--- config.mk ---
export PLATFORM = asap7
export DESIGN_NAME = snoop_bus_ctrl
export DESIGN_NICKNAME = d
export VERILOG_FILES = /design/src/rtl/snoop_bus_pkg.sv /design/src/rtl/rr_arbiter.sv /design/src/rtl/snoop_bus_ctrl.sv
export SDC_FILE = /design/constraint.sdc
export NUM_CORES = 1
export LEC_CHECK = 0
export ABC_AREA = 1
export BUFFER_PORTS_ARGS = -buffer_cell BUFx2_ASAP7_75t_R
export CELL_PAD_IN_SITES_DETAIL_PLACEMENT = 0
export CELL_PAD_IN_SITES_GLOBAL_PLACEMENT = 1
export CORE_ASPECT_RATIO = 0.75
export CORE_UTILIZATION = 38
export CORNER = BC
export DETAILED_ROUTE_END_ITERATION = 8
export GPL_ROUTABILITY_DRIVEN = 0
export PLACE_DENSITY = 0.76
export SYNTH_ARGS = -nofsm -noshare
export SYNTH_HDL_FRONTEND = slang
export SYNTH_HIERARCHICAL = 1
export SYNTH_MINIMUM_KEEP_SIZE = 0
export SYNTH_SLANG_ARGS = --single-unit
--- constraint.sdc ---
# times in ps, capacitances in fF
create_clock -name clk -period 410 [get_ports clk]
set_input_delay 0 -clock clk [delete_from_list [all_inputs] [get_ports clk]]
set_output_delay 0 -clock clk [all_outputs]
set_load 3 [all_outputs]
--- src/rtl/snoop_bus_pkg.sv ---
// Shared types and constants for the snooping-bus controller and its arbiter.
package snoop_bus_pkg;

  localparam int ID_W = 2;

  typedef enum logic [1:0] {
    OP_NONE = 2'd0,
    OP_RDMS = 2'd1,
    OP_WRMS = 2'd2,
    OP_WRBK = 2'd3
  } bus_op_t;

  typedef enum logic [2:0] {
    ST_IDLE  = 3'd0,
    ST_BCAST = 3'd1,
    ST_SNOOP = 3'd2,
    ST_FLUSH = 3'd3,
    ST_MEM   = 3'd4,
    ST_RESP  = 3'd5
  } bus_state_t;

endpackage

--- src/rtl/rr_arbiter.sv ---
// Combinational round-robin arbiter: search begins one past the last winner.
module rr_arbiter
  import snoop_bus_pkg::*;
#(
  parameter int NUM_PROC = 4
) (
  input  logic [NUM_PROC-1:0] req,
  input  logic [ID_W-1:0]     last_grant,
  output logic [NUM_PROC-1:0] gnt_oh,
  output logic [ID_W-1:0]     gnt_idx,
  output logic                gnt_valid
);

  int              cand;
  logic [ID_W-1:0] cand_idx;

  always_comb begin
    gnt_oh    = '0;
    gnt_idx   = '0;
    gnt_valid = 1'b0;
    cand      = 0;
    cand_idx  = '0;
    for (int i = 1; i <= NUM_PROC; i++) begin
      cand     = (int'(last_grant) + i) % NUM_PROC;
      cand_idx = ID_W'(cand);
      if (!gnt_valid && req[cand_idx]) begin
        gnt_valid = 1'b1;
        gnt_idx   = cand_idx;
        gnt_oh    = NUM_PROC'(1) << cand_idx;
      end
    end
  end

endmodule

--- src/rtl/snoop_bus_ctrl.sv ---
// Snooping-bus controller: arbitrates cache misses/writebacks, broadcasts them,
// sources data from a dirty owner or memory and returns it to the requester.
//
// state | meaning
// IDLE  | arbitrate among requesting caches, latch the winner
// BCAST | drive bus broadcast for one cycle
// SNOOP | sample masked snoop responses, pick dirty owner if any
// FLUSH | stage owner writeback to memory
// MEM   | hold memReq until memAck
// RESP  | one-cycle response strobe, release grant
module snoop_bus_ctrl
  import snoop_bus_pkg::*;
#(
  parameter int ADDR_W   = 32,
  parameter int DATA_W   = 32,
  parameter int NUM_PROC = 4
) (
  input  logic                       clk,
  input  logic                       rst_n,
  input  logic [NUM_PROC-1:0]        reqRdMs,
  input  logic [NUM_PROC-1:0]        reqWrMs,
  input  logic [NUM_PROC-1:0]        reqWrBk,
  input  logic [NUM_PROC*ADDR_W-1:0] reqAddress,
  input  logic [NUM_PROC*DATA_W-1:0] reqValue,
  output logic [NUM_PROC-1:0]        grant,
  output logic                       busValid,
  output logic [1:0]                 busOp,
  output logic [ADDR_W-1:0]          busAddress,
  output logic [ID_W-1:0]            busProc_ID,
  input  logic [NUM_PROC-1:0]        snoopShared,
  input  logic [NUM_PROC-1:0]        snoopDirty,
  input  logic [NUM_PROC*DATA_W-1:0] snoopValue,
  output logic                       memReq,
  output logic                       memWe,
  output logic [ADDR_W-1:0]          memAddress,
  output logic [DATA_W-1:0]          memWData,
  input  logic                       memAck,
  input  logic [DATA_W-1:0]          memRData,
  output logic                       respValid,
  output logic [ID_W-1:0]            respProc_ID,
  output logic [DATA_W-1:0]          respValue,
  output logic                       respShared
);

  bus_state_t          state_q, state_d;
  logic [ID_W-1:0]     last_grant_q, last_grant_d;
  bus_op_t             op_q, op_d;
  logic [ID_W-1:0]     id_q, id_d;
  logic [ADDR_W-1:0]   addr_q, addr_d;
  logic [DATA_W-1:0]   wdata_q, wdata_d;
  logic [DATA_W-1:0]   data_q, data_d;
  logic                shared_q, shared_d;

  logic [NUM_PROC-1:0] grant_q, grant_d;
  logic                bus_valid_q, bus_valid_d;
  bus_op_t             bus_op_q, bus_op_d;
  logic [ADDR_W-1:0]   bus_addr_q, bus_addr_d;
  logic [ID_W-1:0]     bus_id_q, bus_id_d;
  logic                mem_req_q, mem_req_d;
  logic                mem_we_q, mem_we_d;
  logic [ADDR_W-1:0]   mem_addr_q, mem_addr_d;
  logic [DATA_W-1:0]   mem_wdata_q, mem_wdata_d;
  logic                resp_valid_q, resp_valid_d;
  logic [ID_W-1:0]     resp_id_q, resp_id_d;
  logic [DATA_W-1:0]   resp_value_q, resp_value_d;
  logic                resp_shared_q, resp_shared_d;

  logic [NUM_PROC-1:0] req_any;
  logic [NUM_PROC-1:0] win_oh;
  logic [ID_W-1:0]     win_idx;
  logic                win_valid;
  bus_op_t             win_op;
  logic [NUM_PROC-1:0] dirty_mask;
  logic [DATA_W-1:0]   dirty_val;

  assign req_any = reqRdMs | reqWrMs | reqWrBk;

  rr_arbiter #(.NUM_PROC(NUM_PROC)) u_arb (
    .req       (req_any),
    .last_grant(last_grant_q),
    .gnt_oh    (win_oh),
    .gnt_idx   (win_idx),
    .gnt_valid (win_valid)
  );

  always_comb begin
    win_op = OP_RDMS;
    if (reqWrBk[win_idx])      win_op = OP_WRBK;
    else if (reqWrMs[win_idx]) win_op = OP_WRMS;
  end

  // The requester never snoops its own transaction.
  assign dirty_mask = snoopDirty & ~grant_q;

  always_comb begin
    dirty_val = '0;
    for (int p = NUM_PROC - 1; p >= 0; p--) begin
      if (dirty_mask[p]) dirty_val = snoopValue[p*DATA_W +: DATA_W];
    end
  end

  always_comb begin
    state_d       = state_q;
    last_grant_d  = last_grant_q;
    op_d          = op_q;
    id_d          = id_q;
    addr_d        = addr_q;
    wdata_d       = wdata_q;
    data_d        = data_q;
    shared_d      = shared_q;
    grant_d       = grant_q;
    mem_req_d     = mem_req_q;
    mem_we_d      = mem_we_q;
    mem_addr_d    = mem_addr_q;
    mem_wdata_d   = mem_wdata_q;
    bus_valid_d   = 1'b0;
    bus_op_d      = OP_NONE;
    bus_addr_d    = '0;
    bus_id_d      = '0;
    resp_valid_d  = 1'b0;
    resp_id_d     = '0;
    resp_value_d  = '0;
    resp_shared_d = 1'b0;

    case (state_q)
      ST_IDLE: begin
        if (win_valid) begin
          state_d      = ST_BCAST;
          last_grant_d = win_idx;
          grant_d      = win_oh;
          op_d         = win_op;
          id_d         = win_idx;
          addr_d       = reqAddress[int'(win_idx)*ADDR_W +: ADDR_W];
          wdata_d      = reqValue[int'(win_idx)*DATA_W +: DATA_W];
          data_d       = '0;
          shared_d     = 1'b0;
          bus_valid_d  = 1'b1;
          bus_op_d     = win_op;
          bus_addr_d   = reqAddress[int'(win_idx)*ADDR_W +: ADDR_W];
          bus_id_d     = win_idx;
        end
      end
      ST_BCAST: begin
        if (op_q == OP_WRBK) begin
          state_d     = ST_MEM;
          mem_req_d   = 1'b1;
          mem_we_d    = 1'b1;
          mem_addr_d  = addr_q;
          mem_wdata_d = wdata_q;
        end else begin
          state_d = ST_SNOOP;
        end
      end
      ST_SNOOP: begin
        shared_d = |(snoopShared & ~grant_q);
        if (|dirty_mask) begin
          state_d = ST_FLUSH;
          data_d  = dirty_val;
        end else begin
          state_d    = ST_MEM;
          mem_req_d  = 1'b1;
          mem_we_d   = 1'b0;
          mem_addr_d = addr_q;
        end
      end
      ST_FLUSH: begin
        state_d     = ST_MEM;
        mem_req_d   = 1'b1;
        mem_we_d    = 1'b1;
        mem_addr_d  = addr_q;
        mem_wdata_d = data_q;
      end
      ST_MEM: begin
        if (mem_req_q && memAck) begin
          state_d       = ST_RESP;
          mem_req_d     = 1'b0;
          mem_we_d      = 1'b0;
          mem_addr_d    = '0;
          mem_wdata_d   = '0;
          if (!mem_we_q) data_d = memRData;
          resp_valid_d  = 1'b1;
          resp_id_d     = id_q;
          resp_value_d  = (op_q == OP_WRBK) ? '0 : (mem_we_q ? data_q : memRData);
          resp_shared_d = (op_q == OP_RDMS) ? shared_q : 1'b0;
        end
      end
      ST_RESP: begin
        state_d = ST_IDLE;
        grant_d = '0;
      end
      default: begin
        state_d = ST_IDLE;
      end
    endcase
  end

  always_ff @(posedge clk) begin
    if (!rst_n) begin
      state_q       <= ST_IDLE;
      last_grant_q  <= ID_W'(NUM_PROC - 1);
      op_q          <= OP_NONE;
      id_q          <= '0;
      addr_q        <= '0;
      wdata_q       <= '0;
      data_q        <= '0;
      shared_q      <= 1'b0;
      grant_q       <= '0;
      bus_valid_q   <= 1'b0;
      bus_op_q      <= OP_NONE;
      bus_addr_q    <= '0;
      bus_id_q      <= '0;
      mem_req_q     <= 1'b0;
      mem_we_q      <= 1'b0;
      mem_addr_q    <= '0;
      mem_wdata_q   <= '0;
      resp_valid_q  <= 1'b0;
      resp_id_q     <= '0;
      resp_value_q  <= '0;
      resp_shared_q <= 1'b0;
    end else begin
      state_q       <= state_d;
      last_grant_q  <= last_grant_d;
      op_q          <= op_d;
      id_q          <= id_d;
      addr_q        <= addr_d;
      wdata_q       <= wdata_d;
      data_q        <= data_d;
      shared_q      <= shared_d;
      grant_q       <= grant_d;
      bus_valid_q   <= bus_valid_d;
      bus_op_q      <= bus_op_d;
      bus_addr_q    <= bus_addr_d;
      bus_id_q      <= bus_id_d;
      mem_req_q     <= mem_req_d;
      mem_we_q      <= mem_we_d;
      mem_addr_q    <= mem_addr_d;
      mem_wdata_q   <= mem_wdata_d;
      resp_valid_q  <= resp_valid_d;
      resp_id_q     <= resp_id_d;
      resp_value_q  <= resp_value_d;
      resp_shared_q <= resp_shared_d;
    end
  end

  assign grant       = grant_q;
  assign busValid    = bus_valid_q;
  assign busOp       = bus_op_q;
  assign busAddress  = bus_addr_q;
  assign busProc_ID  = bus_id_q;
  assign memReq      = mem_req_q;
  assign memWe       = mem_we_q;
  assign memAddress  = mem_addr_q;
  assign memWData    = mem_wdata_q;
  assign respValid   = resp_valid_q;
  assign respProc_ID = resp_id_q;
  assign respValue   = resp_value_q;
  assign respShared  = resp_shared_q;

endmodule

==> impl_results.md <==
* Outcome: completed
* First-pass GRT wire length at 11100 um
* Final nets at about 4000
* Hold Vio Cnt, Final at 0
* Number of global-route vias before repair at 21125
* Post-placement cell area at approximately 280 sq um
* Clock period minus worst slack at between 300 and 400 ps
* Worst-Skew Late Latency at between 60 and 70 ps
* Worst-path clk slew at between 15 and 20 ps
* WL/cell at ~2.2 um
* Final instance area at around 350 sq um
* CP Launch Type: register
* 1st-iter DRT viols at 286
* MaxCap Viol Count at 0
* Core box area at between 600 and 700 sq um
* CTS buffer count at 15
* Clk root buf: BUFx8
* Synth unique cells at 32
* Die height at ~24 um
* Synth top area cells: DFFHQNx1 (31%), NOR2x1 (14%), NAND2x1 (8.3%)
* Ant diodes at 0
* DR vias/cell at 6.45
* Relative slew slack at 0.384
* Sequential power share at 0.203
* DR vias at 23574
* Switching power of the nets at roughly 3.5 mW
* Post-synthesis register bit count at 249
* Gate power share at 0.706
* PwrDens at between 20000 and 25000 nW/um^2
* Largest net degree at the start of global routing at roughly 140
* FF+latch area at between 70 and 80 sq um
* Fmax achieved at 2510 MHz
* Htree depth at 1
* Final setup vio count at 0
* Worst Clk Skew at between 5 and 6 ps
* Synthesized area per cell at 0.116 sq um
* Post-Syn Instances at ~2000
* Layout area overhead at 48.3%
* Switch share at 0.432
* Initial Util at 0.387
* Worst hold path type: primary input to register
* Post-synth top area cell: DFFHQNx1
* Kind of critical path: register to register
* Die area at 731 sq um
* Critical path required time at between 400 and 500 ps
* Total nets after synthesis at approximately 2500
* Clock Sinks at about 250
* Seq/Total Area, Yosys at 0.305
* Fin crit share at 0.972
* Most frequent cells in the layout: BUFx2 (1467), NOR2x1 (379), INVx1 (270)
* Max clock buf depth at 3
* DR pass1 iterations at 5
* DRC Markers at 0
* Routed wire length at 7890 um
* Row count at 79
* Worst vdd ir at 11.7 mV
* HPWL after DPL at around 5500 um
* IO Port Bufs at between 500 and 600
* Worst-margin pin slew at between 150 and 200 ps
* Final ANT Viol Nets at 0
* Worst Path Max Fanout at 42
* Fill count at around 3300
* CTS tree: built
* Die width at between 30 and 40 um
* Number of synthesis warnings at 33
* Cell Area, Synth at roughly 240 sq um
* # IOs at 582
* Setup tns final at 0 ps
* Clock power frac at 0.090
* Leak at between 200 and 250 nW
* Internal at between 4 and 5 mW
* GRT overflow at 0
* Leading cell type in the layout, fill and taps excluded: BUFx2
* Multi-input gate area at about 140 sq um
* Global Route Usage Sum at 0.118
* RSZ-0062 raised after global routing: false
* Fraction of layout cells with a size suffix above 1 at 0.515
* Slew Viols, Final at 0
* Crit end category: register
* Crit path DAT at around 450 ps
* Yosys top cell area share at 0.305
==> timing repair <==
item	in CTS	in global routing
hold buffers	554	331
gates resized for setup	0	12
setup buffers	0	20
endpoints found under the setup margin	0	100
endpoints found under the hold margin	184	108
==> cell usage after synthesis (all sizes together) <==
master  count
NAND3      63
OAI22      91
AND4        1
AOI22      19
DFFHQN    249
AND2       52
AO21       91
OA21       86
XOR2        1
BUF       148
AOI21      62
NAND2     237
OR4         1
AO22        2
NOR3        1
AND3       36
AO32       21
OR2        41
OAI21     167
INV       283
OR3         4
NOR2      388
==> final timing paths <==
path / slack [ps] / endpoint / cells past startpoint / from
min reg2reg: 39 / respProc_ID[1] / 2 / id_q[1]
max: 12 / wdata_q[13] / 17 / last_grant_q[0]
min: 0.6 / data_q[29] / 9 / snoopValue[61]
max reg2reg: 12 / wdata_q[13] / 17 / last_grant_q[0]
==> registers in the layout, indices dropped and copies added, names as in the netlist, 2 cells and up <==
| register | cells |
|---|---|
| addr_q | 32 |
| busAddress | 32 |
| data_q | 32 |
| memAddress | 32 |
| memWData | 32 |
| respValue | 32 |
| wdata_q | 32 |
| grant | 4 |
| state_q | 3 |
| busOp | 2 |
| busProc_ID | 2 |
| id_q | 2 |
| last_grant_q | 2 |
| op_q | 2 |
| respProc_ID | 2 |
==> per-layer routing <==
metal / vias up / global-route usage / routed length [um] / share of wire
M1: 9320 / - / - / -
M2: 12266 / 0.265 / 2840 / 0.36
M3: 1540 / 0.234 / 3710 / 0.47
M4: 446 / 0.0411 / 870 / 0.11
M5: 2 / 0.0390 / 475 / 0.060
M6: 0 / 0 / 0 / 0
M7: - / 0 / 0 / 0
==> cell type report <==
cell class,instances,share of cell area
inverter,283,0.0362
timing repair inverter,1,0.000165
clock buffer,22,0.0164
tap,198,0.0164
sequential,249,0.206
multi-input combinational,1364,0.399
clock inverter,3,0.000744
timing repair buffer,1537,0.325
==> worst max-delay path, cell delays in order, from the launching register on <==
cell      delay (ps)
DFFHQNx2          53
INVx4             16
BUFx4f            21
NOR3x2            15
NOR2x2            11
NAND2x2           11
BUFx3             16
OR4x1             29
NAND2x2           15
BUFx6f            21
BUFx3             41
AOI21x1           11
AO32x1            26
BUFx2             13
BUFx2             12
BUFx2             13
OAI22x1            8
BUFx2             16
==> metrics by stage <==
step	cells	power [mW]	hold slack, ps	setup WS (ps)	utilization
floorplan	2044	5.27	15.8	92.3	-
global placement	2725	5.86	28.1	36.5	0.455
detailed placement	2725	5.90	28.3	37.5	0.455
CTS	3304	7.52	-27.3	0.352	0.530
finish	3657	8.22	0.618	11.7	0.573
global route	3657	8.49	-0.397	7.34	0.573
==> kinds of logic (layout without fill, tap and decap cells) <==
| kind of cell | after synthesis | count (layout) | share of synthesized area |
|---|---|---|---|
| compound gates | 539 | 539 | 0.262 |
| xor+xnor | 1 | 1 | 0.000674 |
| buf+inv | 431 | 1846 | 0.104 |
| flops | 249 | 249 | 0.305 |
| simple gates | 824 | 824 | 0.329 |
==> power by group through the flow <==
| stage | registers, mW | clock network [mW] | logic [mW] |
|---|---|---|---|
| floorplan | 1.63 | 0 | 3.64 |
| global placement | 1.70 | 0 | 4.16 |
| detailed placement | 1.70 | 0 | 4.19 |
| CTS | 1.67 | 0.750 | 5.10 |
| global route | 1.69 | 0.775 | 6.03 |
| finish | 1.67 | 0.743 | 5.80 |
No activity file was read; power rests on OpenSTA's default activity.
